**src/rtl/core_bpu_arbiter_pkg.sv**
```systemverilog
// Shared types for the branch-resolution arbiter: jump-unit result record
// and the arbiter's squash FSM states.
package core_bpu_arbiter_pkg;

    localparam int RAS_PTR_W = 4;

    typedef struct packed {
        logic [31:0]          pc;
        logic [31:0]          true_target;
        logic [RAS_PTR_W-1:0] ras_ptr;
        logic                 taken;
        logic                 miss;
        logic                 need_update;
    } bpu_correct_t;

    typedef enum logic [0:0] {
        ARB_IDLE   = 1'b0,
        ARB_SQUASH = 1'b1
    } arb_state_e;

    // An entry trains the BPU when it either mispredicted or asked for an update.
    function automatic logic entry_wanted(input bpu_correct_t e);
        return e.need_update | e.miss;
    endfunction

endpackage

```
**src/rtl/core_bpu_upd_fifo.sv**
```systemverilog
// Two-write/one-read FIFO for BPU training updates; slot 0 lands at the lower position.
module core_bpu_upd_fifo
    import core_bpu_arbiter_pkg::*;
#(
    parameter int DEPTH = 8,
    localparam int AW   = $clog2(DEPTH)
) (
    input  logic         clk,
    input  logic         rst,
    input  logic         push0,
    input  bpu_correct_t push0_data,
    input  logic         push1,
    input  bpu_correct_t push1_data,
    input  logic         pop,
    output bpu_correct_t head,
    output logic         head_valid,
    output logic [AW:0]  count
);

    bpu_correct_t mem_r [DEPTH];
    logic [AW-1:0] wr_ptr_r;
    logic [AW-1:0] rd_ptr_r;
    logic [AW:0]   count_r;
    logic [1:0]    n_push_s;
    logic          do_pop_s;
    bpu_correct_t  wr_first_s;

    // Push/pop bookkeeping; a lone slot-1 push takes the first free position.
    always_comb begin
        n_push_s   = {1'b0, push0} + {1'b0, push1};
        do_pop_s   = pop & (count_r != {(AW+1){1'b0}});
        wr_first_s = push0 ? push0_data : push1_data;
    end

    // Storage, pointers and occupancy.
    always_ff @(posedge clk) begin
        if (rst) begin
            wr_ptr_r <= {AW{1'b0}};
            rd_ptr_r <= {AW{1'b0}};
            count_r  <= {(AW+1){1'b0}};
            for (int i = 0; i < DEPTH; i++) begin
                mem_r[i] <= '0;
            end
        end else begin
            if (push0 | push1) begin
                mem_r[wr_ptr_r] <= wr_first_s;
            end
            if (push0 & push1) begin
                mem_r[wr_ptr_r + AW'(1)] <= push1_data;
            end
            wr_ptr_r <= wr_ptr_r + AW'(n_push_s);
            rd_ptr_r <= rd_ptr_r + AW'(do_pop_s);
            count_r  <= count_r + (AW+1)'(n_push_s) - (AW+1)'(do_pop_s);
        end
    end

    assign head       = mem_r[rd_ptr_r];
    assign head_valid = (count_r != {(AW+1){1'b0}});
    assign count      = count_r;

endmodule

```
**src/rtl/core_bpu_arbiter.sv**
```systemverilog
// Picks the redirecting jump-unit result, squashes wrong-path results after a
// redirect, and queues BPU training updates.
module core_bpu_arbiter
    import core_bpu_arbiter_pkg::*;
#(
    parameter int DEPTH      = 8,
    parameter int SQUASH_CYC = 3
) (
    input  logic                 clk,
    input  logic                 rst,
    input  logic [1:0]           valid_i,
    input  bpu_correct_t [1:0]   correct_i,
    output logic                 redirect_o,
    output logic [31:0]          redirect_pc_o,
    output logic [RAS_PTR_W-1:0] redirect_ras_ptr_o,
    output logic                 upd_valid_o,
    input  logic                 upd_ready_i,
    output bpu_correct_t         upd_o,
    output logic                 stall_o
);

    localparam int CNT_W = $clog2(DEPTH) + 1;
    localparam int SQ_W  = (SQUASH_CYC > 1) ? $clog2(SQUASH_CYC) : 1;

    arb_state_e      state_r;
    arb_state_e      state_next_s;
    logic [SQ_W-1:0] sq_cnt_r;
    logic [SQ_W-1:0] sq_cnt_next_s;
    logic            s0_s;
    logic            s1_s;
    logic            win0_s;
    logic            win1_s;
    logic            redirect_s;
    logic            push0_s;
    logic            push1_s;
    logic [CNT_W-1:0] count_s;

    // Slot qualification: a slot-0 miss kills the younger slot 1.
    always_comb begin
        s0_s       = (state_r == ARB_IDLE) & valid_i[0];
        s1_s       = (state_r == ARB_IDLE) & valid_i[1] & ~(s0_s & correct_i[0].miss);
        win0_s     = s0_s & correct_i[0].miss;
        win1_s     = ~win0_s & s1_s & correct_i[1].miss;
        redirect_s = win0_s | win1_s;
        push0_s    = s0_s & entry_wanted(correct_i[0]);
        push1_s    = s1_s & entry_wanted(correct_i[1]);
    end

    // Squash FSM next state: the counter is loaded on entry and IDLE resumes after it reads zero.
    always_comb begin
        state_next_s  = state_r;
        sq_cnt_next_s = sq_cnt_r;
        case (state_r)
            ARB_IDLE: begin
                if (redirect_s) begin
                    state_next_s  = ARB_SQUASH;
                    sq_cnt_next_s = SQ_W'(SQUASH_CYC - 1);
                end else begin
                    state_next_s  = ARB_IDLE;
                end
            end
            ARB_SQUASH: begin
                if (sq_cnt_r == {SQ_W{1'b0}}) begin
                    state_next_s = ARB_IDLE;
                end else begin
                    sq_cnt_next_s = sq_cnt_r - SQ_W'(1);
                end
            end
            default: begin
                state_next_s  = ARB_IDLE;
                sq_cnt_next_s = {SQ_W{1'b0}};
            end
        endcase
    end

    // Squash FSM state register.
    always_ff @(posedge clk) begin
        if (rst) begin
            state_r  <= ARB_IDLE;
            sq_cnt_r <= {SQ_W{1'b0}};
        end else begin
            state_r  <= state_next_s;
            sq_cnt_r <= sq_cnt_next_s;
        end
    end

    // Redirect pulse and target; target and RAS pointer hold until the next redirect.
    always_ff @(posedge clk) begin
        if (rst) begin
            redirect_o         <= 1'b0;
            redirect_pc_o      <= 32'h0000_0000;
            redirect_ras_ptr_o <= {RAS_PTR_W{1'b0}};
        end else begin
            redirect_o <= redirect_s;
            if (redirect_s) begin
                redirect_pc_o      <= win0_s ? correct_i[0].true_target : correct_i[1].true_target;
                redirect_ras_ptr_o <= win0_s ? correct_i[0].ras_ptr : correct_i[1].ras_ptr;
            end
        end
    end

    core_bpu_upd_fifo #(
        .DEPTH (DEPTH)
    ) u_fifo (
        .clk        (clk),
        .rst        (rst),
        .push0      (push0_s),
        .push0_data (correct_i[0]),
        .push1      (push1_s),
        .push1_data (correct_i[1]),
        .pop        (upd_valid_o & upd_ready_i),
        .head       (upd_o),
        .head_valid (upd_valid_o),
        .count      (count_s)
    );

    assign stall_o = (count_s > CNT_W'(DEPTH - 2));

endmodule
```
**config.mk**
```make
export PLATFORM = asap7
export DESIGN_NAME = core_bpu_arbiter
export DESIGN_NICKNAME = d
export VERILOG_FILES = /design/src/rtl/core_bpu_arbiter_pkg.sv /design/src/rtl/core_bpu_upd_fifo.sv /design/src/rtl/core_bpu_arbiter.sv
export SDC_FILE = /design/constraint.sdc
export NUM_CORES = 1
export LEC_CHECK = 0
export BUFFER_PORTS_ARGS = -buffer_cell BUFx2_ASAP7_75t_R
export CAP_MARGIN = 25
export CORE_MARGIN = 1
export CORE_UTILIZATION = 56
export CORNER = WC
export CTS_CLUSTER_SIZE = 16
export DETAILED_ROUTE_END_ITERATION = 10
export PLACE_DENSITY = 0.77
export RECOVER_POWER = 100
export SLEW_MARGIN = 20
export SYNTH_ARGS = -nofsm -noshare
export SYNTH_HDL_FRONTEND = slang
export SYNTH_SLANG_ARGS = --single-unit
```
**constraint.sdc**
```tcl
# times in ps, capacitances in fF
create_clock -name clk -period 524 [get_ports clk]
set_clock_uncertainty 20 [all_clocks]
set_input_delay 26.2 -clock clk [delete_from_list [all_inputs] [get_ports clk]]
set_output_delay 26.2 -clock clk [all_outputs]
set_load 2 [all_outputs]
```
**asap7_excerpts/config.mk**
```make
# Some lines of asap7/config.mk
# The design's config.mk overrides what is set with ?=.
export DONT_USE_CELLS          = *x1p*_ASAP7* *xp*_ASAP7*
export DONT_USE_CELLS          += SDF* ICG*
export MIN_ROUTING_LAYER       ?= M2
export MIN_CLK_ROUTING_LAYER   ?= M4
export MAX_ROUTING_LAYER       ?= M7
```
**asap7_excerpts/tech.lef**
```lef
# Some lines of asap7/lef/asap7_tech_1x_201209.lef
LAYER M1
  TYPE ROUTING ;
  DIRECTION VERTICAL ;
  PITCH 0.036 ;
  WIDTH 0.018 ;
END M1
LAYER M2
  TYPE ROUTING ;
  DIRECTION HORIZONTAL ;
  WIDTH 0.018 ;
  PITCH 0.045 0.036 ;
END M2
LAYER M3
  TYPE ROUTING ;
  DIRECTION VERTICAL ;
  PITCH 0.036 ;
  WIDTH 0.018 ;
END M3
LAYER M4
  TYPE ROUTING ;
  DIRECTION HORIZONTAL ;
  PITCH 0.048 ;
  WIDTH 0.024 ;
END M4
LAYER M5
  TYPE ROUTING ;
  DIRECTION VERTICAL ;
  PITCH 0.048 ;
  WIDTH 0.024 ;
END M5
LAYER M6
  TYPE ROUTING ;
  DIRECTION HORIZONTAL ;
  PITCH 0.064 ;
  WIDTH 0.032 ;
END M6
LAYER M7
  TYPE ROUTING ;
  DIRECTION VERTICAL ;
  PITCH 0.064 ;
  WIDTH 0.032 ;
  TYPE ROUTING ;
  DIRECTION VERTICAL ;
END M7
# Some lines of asap7/lef/asap7sc7p5t_28_R_1x_220121a.lef
SITE asap7sc7p5t
  CLASS CORE ;
  SIZE 0.054 BY 0.270 ;
END asap7sc7p5t
```
**asap7_excerpts/setRC.tcl**
```tcl
# Some lines of asap7/setRC.tcl
# kohm/um and fF/um, for estimates until the routed wires are extracted.
set_layer_rc -layer M2 -resistance 4.62311E-02 -capacitance 1.84542E-01
set_layer_rc -layer M3 -resistance 3.63251E-02 -capacitance 1.53955E-01
set_layer_rc -layer M4 -resistance 2.03083E-02 -capacitance 1.89434E-01
set_layer_rc -layer M5 -resistance 1.93005E-02 -capacitance 1.71593E-01
set_layer_rc -layer M6 -resistance 1.18619E-02 -capacitance 1.76146E-01
set_layer_rc -layer M7 -resistance 1.25311E-02 -capacitance 1.47030E-01
set_wire_rc -signal -resistance 3.23151E-02 -capacitance 1.73323E-01
set_wire_rc -clock -resistance 5.13971E-02 -capacitance 1.44549E-01
```
**asap7_excerpts/cells.lib**
```liberty
/* Parts of the Liberty data used for synthesis and timing (excerpt, values as in the source).
   Cells: for some kinds of gate, the type with the most total area after synthesis of run 1. Some
   cells of the worst setup path after layout of run 1 are included. Delay tables are given for some
   arcs of that path. Of an arc's conditions, only those that set its delay on the path are kept.
   Units and nominal conditions, the same in each file, are given once. Everything else is left out.
   */
/* asap7/lib/NLDM/asap7sc7p5t_AO_RVT_SS_nldm_211120.lib.gz */
library (asap7sc7p5t_AO_RVT_SS_nldm_211120) {
  delay_model : table_lookup;
  capacitive_load_unit (1,ff);
  leakage_power_unit : "1pW";
  time_unit : "1ps";
  voltage_unit : "1V";
  nom_temperature : 100;
  nom_voltage : 0.63;
  operating_conditions (PVT_0P63V_100C) {
    process : 1;
    temperature : 100;
    voltage : 0.63;
  }
  lu_table_template (delay_template_7x7_x1) {
    variable_1 : input_net_transition;
    variable_2 : total_output_net_capacitance;
  }
  cell (AO21x1_ASAP7_75t_R) {
    area : 0.08748;
    pin (Y) {
      direction : output;
      function : "(A1 * A2) + (B)";
      timing () {
        related_pin : "B";
        timing_sense : positive_unate;
        timing_type : combinational;
        when : "(!A1 * A2)";
        cell_fall (delay_template_7x7_x1) {
          index_1 ("5, 10, 20, 40, 80, 160, 320");
          index_2 ("0.72, 1.44, 2.88, 5.76, 11.52, 23.04, 46.08");
          values ( \
            "31.2939, 35.9284, 43.8623, 58.3496, 86.4216, 142.189, 253.517", \
            "32.5565, 37.1781, 45.1118, 59.6041, 87.6796, 143.442, 254.774", \
            "34.9007, 39.5338, 47.4676, 61.9615, 90.0488, 145.816, 257.153", \
            "39.6074, 44.2429, 52.202, 66.7101, 94.7986, 150.574, 261.908", \
            "46.4002, 51.3717, 59.6695, 74.382, 102.516, 158.295, 269.628", \
            "56.1711, 61.4026, 69.9784, 84.9869, 113.421, 169.265, 280.581", \
            "69.7435, 75.4813, 84.6152, 100.108, 128.731, 184.926, 296.471" \
          );
        }
      }
    }
    pin (A1) {
      direction : input;
      capacitance : 0.514506;
    }
    pin (A2) {
      direction : input;
      capacitance : 0.528252;
    }
    pin (B) {
      direction : input;
      capacitance : 0.529141;
    }
  }
  cell (AO222x2_ASAP7_75t_R) {
    area : 0.17496;
    leakage_power () {
      value : 2685.17;
    }
    pin (Y) {
      direction : output;
      function : "(A1 * A2) + (B1 * B2) + (C1 * C2)";
    }
    pin (A1) {
      direction : input;
      capacitance : 0.505873;
    }
    pin (A2) {
      direction : input;
      capacitance : 0.476042;
    }
    pin (B1) {
      direction : input;
      capacitance : 0.502801;
    }
    pin (B2) {
      direction : input;
      capacitance : 0.460242;
    }
    pin (C1) {
      direction : input;
      capacitance : 0.547447;
    }
    pin (C2) {
      direction : input;
      capacitance : 0.504078;
    }
  }
}
/* asap7/lib/NLDM/asap7sc7p5t_INVBUF_RVT_SS_nldm_220122.lib.gz */
library (asap7sc7p5t_INVBUF_RVT_SS_nldm_211120) {
  lu_table_template (delay_template_7x7_x1) {
    variable_1 : input_net_transition;
    variable_2 : total_output_net_capacitance;
  }
  cell (BUFx6f_ASAP7_75t_R) {
    area : 0.1458;
    pin (Y) {
      direction : output;
      function : "A";
      timing () {
        related_pin : "A";
        timing_sense : positive_unate;
        timing_type : combinational;
        cell_fall (delay_template_7x7_x1) {
          index_1 ("5, 10, 20, 40, 80, 160, 320");
          index_2 ("2.88, 5.76, 11.52, 23.04, 46.08, 92.16, 184.32");
          values ( \
            "23.4347, 26.8166, 32.4494, 42.4492, 61.4884, 99.0754, 174.014", \
            "25.3251, 28.6431, 34.2268, 44.2316, 63.2571, 100.827, 175.808", \
            "28.8082, 32.1925, 37.8381, 47.8333, 66.8814, 104.484, 179.415", \
            "35.6888, 39.0962, 44.7122, 54.6717, 73.7153, 111.175, 186.126", \
            "45.8207, 49.4843, 55.4354, 65.6246, 84.6795, 122.125, 197.015", \
            "59.1864, 63.2342, 69.599, 80.1976, 99.4632, 136.81, 211.456", \
            "76.2117, 80.7925, 87.8708, 99.0524, 118.571, 156.154, 230.7" \
          );
        }
      }
    }
    pin (A) {
      direction : input;
      capacitance : 1.11924;
    }
  }
}
/* asap7/lib/NLDM/asap7sc7p5t_OA_RVT_SS_nldm_211120.lib.gz */
library (asap7sc7p5t_OA_RVT_SS_nldm_211120) {
  lu_table_template (delay_template_7x7_x1) {
    variable_1 : input_net_transition;
    variable_2 : total_output_net_capacitance;
  }
  cell (OA211x2_ASAP7_75t_R) {
    area : 0.11664;
    leakage_power () {
      value : 2244.72;
    }
    pin (Y) {
      direction : output;
      function : "(A1 * B * C) + (A2 * B * C)";
      timing () {
        related_pin : "A1";
        timing_sense : positive_unate;
        timing_type : combinational;
        cell_fall (delay_template_7x7_x1) {
          index_1 ("5, 10, 20, 40, 80, 160, 320");
          index_2 ("1.44, 2.88, 5.76, 11.52, 23.04, 46.08, 92.16");
          values ( \
            "48.7493, 54.8439, 64.547, 80.7502, 109.99, 166.318, 278.167", \
            "49.9649, 56.0692, 65.7736, 81.9416, 111.195, 167.538, 279.357", \
            "52.2261, 58.3237, 67.9616, 84.1614, 113.373, 169.702, 281.57", \
            "56.8861, 62.9885, 72.6912, 88.8438, 118.083, 174.419, 286.267", \
            "65.9658, 72.1268, 81.8807, 97.9023, 127.023, 183.384, 295.138", \
            "79.7234, 86.2773, 96.5354, 113.163, 142.785, 199.203, 310.913", \
            "99.7409, 106.917, 117.877, 135.451, 165.633, 221.99, 334.234" \
          );
        }
      }
    }
    pin (A1) {
      direction : input;
      capacitance : 0.452518;
    }
    pin (A2) {
      direction : input;
      capacitance : 0.481403;
    }
    pin (B) {
      direction : input;
      capacitance : 0.364942;
    }
    pin (C) {
      direction : input;
      capacitance : 0.375156;
    }
  }
}
/* asap7/lib/NLDM/asap7sc7p5t_SEQ_RVT_SS_nldm_220123.lib */
library (asap7sc7p5t_SEQ_RVT_SS_nldm_220123) {
  cell (DFFHQNx1_ASAP7_75t_R) {
    area : 0.2916;
    leakage_power () {
      value : 3148.24;
    }
    pin (QN) {
      direction : output;
      function : "IQN";
    }
    pin (CLK) {
      direction : input;
      capacitance : 0.446638;
    }
    pin (D) {
      direction : input;
      capacitance : 0.524726;
    }
    ff (IQN,IQNN) {
      clocked_on : "CLK";
      next_state : "!D";
    }
  }
}
```
* The excerpt's cells in the synthesized netlist of run 1
** Instances and area
- DFFHQNx1 :: number 618, total area 180.209 sq um
- AO222x2 :: number 568, total area 99.377 sq um
- OA211x2 :: number 253, total area 29.510 sq um
- AO21x1 :: number 254, total area 22.220 sq um
- BUFx6f :: number 44, total area 6.415 sq um
- other types (30) :: number 1634, total area 116.188 sq um
- all cells :: number 3371, total area 453.919 sq um

* Cell delays on the worst setup path of the routed design of run 1
Loads are pin plus wire capacitance. Wire resistance can move a delay away from a plain table lookup.
** Launch
- Path kind :: register to output
- Launch clock arrival :: 136.1 ps
** Arc by arc
- DFFHQNx3 :: pins CLK to QN, edge in and out rise to fall, wire delay to the input 0.0 ps, slew at the input 20.2 ps, fanout 2, output load 3.17 fF, cell delay 116.0 ps, output arrival 252.1 ps
- BUFx12f :: pins A to Y, edge in and out fall to fall, wire delay to the input 0.3 ps, slew at the input 53.3 ps, fanout 6, output load 11.26 fF, cell delay 42.4 ps, output arrival 294.7 ps
- BUFx12f :: pins A to Y, edge in and out fall to fall, wire delay to the input 0.7 ps, slew at the input 19.5 ps, fanout 8, output load 17.77 fF, cell delay 32.3 ps, output arrival 327.7 ps
- BUFx10 :: pins A to Y, edge in and out fall to fall, wire delay to the input 5.9 ps, slew at the input 32.4 ps, fanout 24, output load 22.30 fF, cell delay 52.7 ps, output arrival 386.2 ps
- OA211x2 :: pins A1 to Y, edge in and out fall to fall, wire delay to the input 2.4 ps, slew at the input 37.4 ps, fanout 1, output load 0.58 fF, cell delay 52.6 ps, output arrival 441.3 ps
- AO21x1 :: pins B to Y, edge in and out fall to fall, wire delay to the input 0.0 ps, slew at the input 19.9 ps, fanout 1, output load 0.67 fF, cell delay 34.6 ps, output arrival 475.9 ps
- OA21x2 :: pins A2 to Y, edge in and out fall to fall, wire delay to the input 0.1 ps, slew at the input 14.9 ps, fanout 1, output load 2.61 fF, cell delay 42.9 ps, output arrival 518.8 ps
- BUFx6f :: pins A to Y, edge in and out fall to fall, wire delay to the input 0.6 ps, slew at the input 28.6 ps, fanout 1, output load 2.26 fF, cell delay 31.0 ps, output arrival 550.4 ps
** End of the path
- Arrival :: 550.6 ps
- Data required time :: 477.8 ps
- Path slack :: -72.8 ps

==> qor.yml, run 1 <==
sta:
  setup_viol: 493
  fin_crit_ps: 597
  hold_ws_ps: 10.6
  worst_slack_ps: -72.8
  finalSetupTns_ps: -8165
  max_freq_ghz: 1.68
  final_max_slew_viol_count: 0
  finalCritPeriodShare_pct: 114
  slew_headroom_pct: 10.6
  worst_pin_slew_ps: 286
  grt_setup_unrepaired: "true"
  hold_violations: 0
setup_path:
  crit_path_start_kind: "register"
  end_kind: "primary output"
  cp_common_cell: "BUFx12f"
  crit_chain: "BUFx12f > BUFx12f > BUFx10 > OA211x2 > AO21x1 > OA21x2 > BUFx6f"
  worstPathArrival_ps: 551
  crit_required_ps: 478
  critPathSlowestCell: "DFFHQNx3"
  path_delay_family: "buffers and inverters"
  slowest_delay_ps: 116
  worst-path-max-fanout: 24
  crit_type: "reg2out"
  path_buf_inv: 4
synth:
  seq_area_frac_synth_pct: 39.7
  yosys_warnings: 1
  synth_commonest_cells: "620 x INVx1, 618 x DFFHQNx1, 568 x AO222x2"
  synth.most_common_cell: "INVx1"
  ys_types: 35
  syn_area_um2: 454
  synth-async-reset-ratio_pct: 0
  synth_nets: 3520
  synthTopCellsByArea: "DFFHQNx1 40%, AO222x2 22%, OA211x2 6.5%"
  synth_cells: 3371
  syn_avg_cell_area_um2: 0.135
  synth_top_area_share_pct: 39.7
  ys.flop_type: "DFFHQNx1"
  synth_area_leader_cell: "DFFHQNx1"
  ys_ff_latch: 618
floorplan:
  die_height_um: 30.5
  coreArea_um2: 805
  chipWidth_um: 30.5
  num_rows: 105
  io_pins: 257
  die_area_um2: 928
  start_util_pct: 56.4
layout:
  drive_gt1_share_pct: 49.2
  area_growth_pct: 14.0
  num_antenna_cells: 0
  finish.utilization_pct: 64.3
  fin_nets: 3930
place:
  portBuffers: 256
  gp_congestion: 0.608
  pre_cts_slack_ps: -0.566
  dp_hpwl_um: 7620
global_routing:
  grt_pass1_wl_um: 19800
  grt_start_max_net_pins: 72
  grtUsageTotal_pct: 16.9
  grt_overflow: 0
  first_global_vias: 34300
min_path:
  hold_path_class: "in2reg"
clocking:
  clk_pin_slew_ps: 21
  cts.sinks: 618
  cts_max_level: 2
  cts_buffers: 44
  cts_root_buf: "BUFx8"
  cts_tree: "done"
  clock_path_buffers: 3
  worstSkewPairLatency_ps: 140
detailed_routing:
  drt_iter0_markers: 1522
  wl_per_cell_um: 3.45
  post_drt_via_cell_ratio: 9.65
  routed_wl_um: 14000
  vias: 39200
  remaining_drc_errors: 0
  detail-route-antenna-nets: 0
  drt_first_pass_iters: 5
power_and_ir_drop:
  p_comb_share_pct: 31.6
  finalPower_mw: 3.04
  power_frac_clock_pct: 28.0
  p_seq_share_pct: 40.4
  p_int_mw: 2.16
  powerDensity_nw_per_um2: 5880
  p_sw_mw: 0.882
  vdd_drop_max_mv: 2.93
  p_sw_share_pct: 29.0
  leakage_nw: 7450
run_status:
  status: "finished, violations left"
  violations: "setup timing"
job:
  drv_cap: 0
[power by group through the flow]
| stage | registers [mW] | clock network, mW | logic (mW) |
|---|---|---|---|
| final | 1.23 | 0.853 | 0.962 |
| after detailed placement | 1.26 | 0 | 0.765 |
| after CTS | 1.23 | 0.842 | 0.872 |
| after global routing | 1.23 | 0.875 | 0.987 |
| after floorplan | 1.26 | 0 | 0.606 |
| after global placement | 1.26 | 0 | 0.757 |
[tightest hold or removal path, stage by stage]
cell and delay [ps]:
BUFx2 19, BUFx2 30, AND2x2 30, AO21x1 20, OA211x2 36
[routing by layer]
metal	part of all wire, %	wire [µm]	up-vias	track usage (%)
M1	-	-	13200	-
M2	28	3930	20500	38.2
M3	48	6750	4876	35.4
M4	20	2790	562	5.16
M5	3.6	500	14	3.50
M6	0.093	13	3	0
M7	0.021	3	-	0.0539
[cell families after synthesis]
logic type | count (synthesis) | synth area share [%]
AO/OA/AOI/OAI | 1159 | 35.3
XOR/XNOR | 7 | 0.247
adder cells (fa/ha/maj) | 2 | 0.0899
buffers and inverters | 1021 | 13.2
flip-flops | 618 | 39.7
AND/OR/NAND/NOR | 564 | 11.5
[metrics by stage]
step | instance area, µm² | std cells
floorplan | 454 | 3371
global placement | 462 | 3625
detailed placement | 462 | 3625
CTS | 508 | 4029
global route | 518 | 4060
finish | 518 | 4060
[sequential cells by signal, indices dropped and copies added (netlist names)]
signal,cells
u_fifo.count,4
u_fifo.wr_ptr_r,3
u_fifo.rd_ptr_r,3
redirect_pc_o,32
redirect_ras_ptr_o,4
u_fifo.mem_r,568
redirect_o,1
sq_cnt_r,2
state_r,1
[cells in the final DEF (no fill, tap or decap), types with 3 or more instances in the layout]
cell / count
BUFx4: 3
INVx1: 618
NOR3x2: 8
NOR2x1: 80
BUFx4f: 10
NAND2x1: 218
XNOR2x2: 4
AND2x2: 116
BUFx3: 30
AO21x1: 254
AND3x1: 14
AOI21x1: 4
AO222x2: 568
AND2x4: 10
DFFHQNx1: 615
BUFx5: 12
BUFx12f: 39
BUFx8: 6
BUFx2: 578
DFFHQNx3: 3
BUFx6f: 96
OR3x1: 110
XOR2x2: 3
BUFx16f: 46
OA21x2: 73
BUFx10: 5
OA211x2: 253
[area by class of cell]
cell class	count	area (µm²)
fillers	3689	288
multi-input cells	1732	213
flip-flops and latches	618	180
repair buffers	764	73.8
inverters	621	27.4
clock buffers	61	14.9
well taps	263	7.67
clock inverters	1	0.102
[path summary, 6_finish.rpt]
path / start / to / slack, ps / depth (start not counted)
max reg2reg: state_r$_SDFF_PP0_ / u_fifo.mem_r[6][13]$_DFFE_PP_ / -39 / 8
min reg2reg: u_fifo.mem_r[2][2]$_DFFE_PP_ / u_fifo.mem_r[2][2]$_DFFE_PP_ / 86 / 2
max: u_fifo.rd_ptr_r[1]$_SDFF_PP0_ / upd_o[17] / -73 / 7
min: correct_i[32] / redirect_pc_o[25]$_SDFFE_PP0P_ / 11 / 5
[timing repair]
| item | CTS | global route |
|---|---|---|
| setup buffers | 10 | 4 |
| hold buffers | 327 | 1 |
| hold endpoints to repair | 613 | 1 |
| cloned | 5 | 27 |
| gates resized for setup | 138 | 152 |
| endpoints found under the setup margin | 76 | 223 |
| pin swaps | 4 | 2 |
Note: power is estimated with default switching activity, not from simulation.
==> run 2: changes to the inputs <==
CORE_ASPECT_RATIO = 1.5   (was not set)
==> qor.yml, run 2 (synthesis results as in run 1) <==
detailed_routing:
  drt_first_pass_iters: 5
  detail-route-antenna-nets: 0
  top_layer: "M7"
  wl_per_cell_um: 3.43
  wl_m3_um: 6990
  drt_iter0_markers: 1352
  vias: 38500
  routed_wl_um: 13900
  remaining_drc_errors: 0
  wl_m4_um: 2470
  routedLengthm2_um: 3960
  post_drt_via_cell_ratio: 9.54
power_and_ir_drop:
  powerDensity_nw_per_um2: 5830
  p_sw_mw: 0.864
  leakage_nw: 7330
  power_frac_clock_pct: 28.4
  p_comb_share_pct: 30.4
  vdd_drop_max_mv: 2.71
  p_int_mw: 2.12
  p_seq_share_pct: 41.1
  p_sw_share_pct: 28.9
clocking:
  cts_tree: "done"
  cts_root_buf: "BUFx8"
  clock_path_buffers: 3
  cts_max_level: 2
  worstSkewPairLatency_ps: 140
  clk_pin_slew_ps: 20
  cts.sinks: 618
  cts_buffers: 44
setup_path:
  worst-path-max-fanout: 56
  end_kind: "primary output"
  slowest_delay_ps: 121
  crit_path_start_kind: "register"
  reg2reg_to: "redirect_pc_o[18]$_SDFFE_PP0P_"
  startpoint: "u_fifo.rd_ptr_r[1]$_SDFF_PP0_"
  regToRegSetupSlack_ps: -32
  crit_chain: "BUFx12f > BUFx16f > OA211x2 > OR3x1 > OA21x2 > BUFx6f"
  reg2reg_from: "state_r$_SDFF_PP0_"
  worstPathArrival_ps: 561
  r2r_cells: 6
  crit_type: "reg2out"
  worstSetupEndpoint: "upd_o[19]"
  critPathSlowestCell: "DFFHQNx3"
  crit_required_ps: 478
layout:
  final_cell_mix: "617 x INVx1, 615 x DFFHQNx1, 586 x BUFx2"
  top_register: "u_fifo.mem_r"
  multi_input_area_um2: 214
  fin_nets: 3914
  fill_cells: 3858
  largest_register_ffs: 568
  final_common_cell: "INVx1"
  seq_area_um2: 180
  largestRegisters: "u_fifo.mem_r (568), redirect_pc_o (32)"
  num_antenna_cells: 0
  drive_gt1_share_pct: 49.0
  area_growth_pct: 12.9
sta:
  fin_crit_ps: 608
  setup_viol: 532
  hold_ws_ps: 5.21
  finalSetupTns_ps: -9279
  hold_violations: 0
  slew_headroom_pct: 13.0
  max_freq_ghz: 1.65
  final_max_slew_viol_count: 0
  worst_pin_slew_ps: 278
  worst_slack_ps: -83.6
  grt_setup_unrepaired: "true"
  finalCritPeriodShare_pct: 116
place:
  gp_congestion: 0.599
  dp_hpwl_um: 7960
  pre_cts_slack_ps: 0.150
  portBuffers: 256
run_status:
  status: "finished, violations left"
  violations: "setup timing"
floorplan:
  die_height_um: 36.9
  num_rows: 128
  io_pins: 257
  coreArea_um2: 802
  start_util_pct: 56.6
  die_area_um2: 931
  chipWidth_um: 25.2
global_routing:
  grt_overflow: 0
  first_global_vias: 34000
  grt_pass1_wl_um: 20000
  grt_start_max_net_pins: 72
  grtUsageTotal_pct: 17.2
min_path:
  hold_path_class: "in2reg"
job:
  drv_cap: 0
## run 2: cell count changes in the layout (fill, tap and decap cells not counted), moves of 3 or more
cell,before,now
BUFx4f,10,3
BUFx12f,39,19
BUFx3,30,36
BUFx2,578,586
BUFx6f,96,99
BUFx5,12,4
## run 2: layout make-up
type	instances	share of cell area [%]
inverter	621	5.34
sequential	618	35.2
multi-input combinational	1732	41.7
timing repair buffer	747	13.4
timing repair inverter	1	0.0199
clock buffer	62	2.92
clock inverter	1	0.0199
tap	256	1.46
## run 2: routing by layer
layer / up-vias / track usage (%)
M2: 20600 / 37.5
M5: 14 / 3.30
M7: - / 0.352
M6: 8 / 0.0200
M1: 13200 / -
M3: 4371 / 37.3
M4: 409 / 4.73
## run 2: how the worst min path moves through the flow
stage                   startpoint  depth (start not counted)  slack [ps]                       endpoint
finish               correct_i[11]                          5           5  redirect_pc_o[4]$_SDFFE_PP0P_
global route         correct_i[11]                          5           4  redirect_pc_o[4]$_SDFFE_PP0P_
CTS                    upd_ready_i                          7         0.6  u_fifo.rd_ptr_r[1]$_SDFF_PP0_
detailed placement  correct_i[113]                          2          76  u_fifo.mem_r[2][42]$_DFFE_PP_
global placement    correct_i[121]                          2          74  u_fifo.mem_r[2][50]$_DFFE_PP_
floorplan            correct_i[73]                          1          31   u_fifo.mem_r[0][2]$_DFFE_PP_
## run 2: power groups by stage
stage / clock [mW] / sequential [mW] / combinational [mW]
after CTS: 0.842 / 1.23 / 0.873
after global routing: 0.875 / 1.23 / 0.935
final: 0.849 / 1.23 / 0.909
after detailed placement: 0 / 1.26 / 0.764
after global placement: 0 / 1.26 / 0.756
after floorplan: 0 / 1.26 / 0.606
## run 2: metrics by stage
| step | total power [mW] | std cells | util, % | cell area [µm²] |
|---|---|---|---|---|
| after global placement | 2.02 | 3630 | 57.8 | 464 |
| after CTS | 2.95 | 4028 | 63.5 | 509 |
| final | 2.99 | 4038 | 63.8 | 512 |
| after global routing | 3.04 | 4038 | 63.8 | 512 |
| after detailed placement | 2.03 | 3630 | 57.8 | 464 |
| after floorplan | 1.87 | 3371 | - | 454 |
## run 2: timing repair
action | 4_1_cts | 5_1_grt
gates cloned | 4 | 3
setup buffers | 6 | 7
endpoints found under the hold margin | 618 | 0
gates resized for setup | 153 | 48
pin swaps | 0 | 6
setup endpoints to repair | 71 | 364
hold buffers | 325 | 0
## run 2: worst max-delay path: cells and delay by family (launching register included)
kind | cells | cell delay, ps
flops | 1 | 121
buf+inv | 3 | 123
simple gates | 1 | 46
compound gates | 2 | 99
==> run 3: changes to the inputs <==
CORE_UTILIZATION = 55   (was 56)
PLACE_DENSITY = 0.79   (was 0.77)
clock period = 545 ps   (was 524 ps; I/O delays follow)
==> qor.yml, run 3 (synthesis results as in run 1) <==
run_status:
  status: "finished, violations left"
  violations: "slew limit, setup timing"
sta:
  grt_setup_unrepaired: "true"
  finalCritPeriodShare_pct: 111
  hold_violations: 0
  fin_crit_ps: 607
  max_freq_ghz: 1.65
  setup_viol: 628
  final_max_slew_viol_count: 71
  hold_ws_ps: 6.04
  slew_headroom_pct: -24.7
  worst_slack_ps: -62.3
  worst_pin_slew_ps: 399
floorplan:
  chipWidth_um: 25.5
  num_rows: 130
  start_util_pct: 55.3
  die_height_um: 37.2
  die_area_um2: 947
  coreArea_um2: 821
  io_pins: 257
global_routing:
  grt_start_max_net_pins: 72
  grt_overflow: 0
  grt_pass1_wl_um: 19200
  first_global_vias: 32700
  grtUsageTotal_pct: 16.3
power_and_ir_drop:
  leakage_nw: 7660
  p_sw_share_pct: 28.9
  p_comb_share_pct: 33.2
  p_seq_share_pct: 39.5
  powerDensity_nw_per_um2: 5700
  p_int_mw: 2.12
  power_frac_clock_pct: 27.3
  vdd_drop_max_mv: 2.84
  p_sw_mw: 0.863
setup_path:
  end_kind: "register"
  crit_type: "reg2reg"
  slowest_delay_ps: 154
  path_buf_inv: 2
  critPathSlowestCell: "BUFx3"
  path_delay_family: "compound AO/OA/AOI/OAI gates"
  worst-path-max-fanout: 70
  crit_required_ps: 641
  crit_chain: "AND2x4 > OAI21x1 > BUFx3 > AO21x1 > AO222x2 > BUFx2"
  worstPathArrival_ps: 704
  crit_path_start_kind: "register"
clocking:
  cts.sinks: 618
  cts_root_buf: "BUFx8"
  clock_path_buffers: 3
  cts_tree: "done"
  clk_pin_slew_ps: 20
  worstSkewPairLatency_ps: 142
  cts_max_level: 2
  cts_buffers: 44
detailed_routing:
  drt_iter0_markers: 1467
  detail-route-antenna-nets: 0
  wl_m4_um: 2720
  routedLengthm2_um: 3890
  top_layer: "M7"
  routed_wl_um: 14100
  wl_m3_um: 7010
  wl_per_cell_um: 3.44
  remaining_drc_errors: 0
  drt_first_pass_iters: 5
  vias: 38900
  post_drt_via_cell_ratio: 9.52
layout:
  final_common_cell: "INVx1"
  design_area_um2: 524
  finish.utilization_pct: 63.9
  top_register: "u_fifo.mem_r"
  area_growth_pct: 15.5
  drive_gt1_share_pct: 49.8
  fin_nets: 3964
  num_antenna_cells: 0
  largestRegisters: "u_fifo.mem_r (568), redirect_pc_o (32)"
  largest_register_ffs: 568
  final_cells: 4091
  final_cell_mix: "618 x INVx1, 615 x DFFHQNx1, 586 x BUFx2"
place:
  portBuffers: 256
  dp_hpwl_um: 7410
  dp.cells: 3607
  dpl-instance-area_um2: 461
  gp_congestion: 0.571
  pre_cts_slack_ps: 20.8
job:
  drv_cap: 0
min_path:
  hold_path_class: "in2reg"
run 3: cell count changes in the layout (fill, tap and decap cells not counted), moves of 3 or more:
| cell | previous run | this run |
|---|---|---|
| AND2x4 | 12 | 9 |
| BUFx5 | 4 | 12 |
| AND2x2 | 114 | 117 |
| BUFx3 | 36 | 21 |
| BUFx12f | 19 | 49 |
| BUFx6f | 99 | 120 |
| BUFx10 | 7 | 2 |
| BUFx16f | 45 | 50 |
run 3: metal layers:
metal  global-route usage, %  up-vias
M5                      2.75       17
M7                    0.0639        -
M2                      36.9    20500
M3                      35.1     4661
M6                         0        2
M1                         -    13300
M4                      4.18      484
run 3: worst register-to-register path: cells and delay by family, from the launching register on:
family | cells | stage delay (ps)
buf+inv | 2 | 181
flops | 1 | 104
compound gates | 3 | 228
simple gates | 1 | 49
run 3: final timing paths:
kind	start	end	slack, ps	cells past startpoint
max	state_r$_SDFF_PP0_	u_fifo.mem_r[1][15]$_DFFE_PP_	-62	6
min	correct_i[14]	redirect_pc_o[7]$_SDFFE_PP0P_	6	5
max reg2reg	state_r$_SDFF_PP0_	u_fifo.mem_r[1][15]$_DFFE_PP_	-62	6
min reg2reg	u_fifo.mem_r[2][34]$_DFFE_PP_	u_fifo.mem_r[2][34]$_DFFE_PP_	86	2
run 3: final cells by class:
| type | instances | area (µm²) |
|---|---|---|
| inverter | 621 | 27.6 |
| timing repair buffer | 795 | 80.0 |
| clock inverter | 1 | 0.102 |
| fill | 3949 | 296 |
| multi-input combinational | 1732 | 214 |
| clock buffer | 61 | 14.9 |
| timing repair inverter | 3 | 0.394 |
| tap | 260 | 7.58 |
| sequential | 618 | 180 |
run 3: metrics by stage:
step | total power [mW] | setup TNS (ps)
2_1_floorplan | 1.79 | 0
3_3_place_gp | 1.94 | 0
3_5_place_dp | 1.94 | 0
4_1_cts | 2.87 | -2733
5_1_grt | 3.04 | -18916
6_report | 2.99 | -15366
run 3: power by group through the flow:
stage	logic (mW)	registers, mW	clock network [mW]
after global routing	1.02	1.18	0.840
after floorplan	0.583	1.21	0
after CTS	0.884	1.18	0.807
after detailed placement	0.728	1.21	0
after global placement	0.725	1.21	0
final	0.991	1.18	0.815
run 3: what timing repair did:
action / in CTS / in global routing
gates cloned: 10 / 46
endpoints found under the hold margin: 614 / 0
setup endpoints to repair: 71 / 247
hold buffers: 344 / 0
setup buffers: 14 / 9
gates resized for setup: 221 / 140
pin swaps: 27 / 9
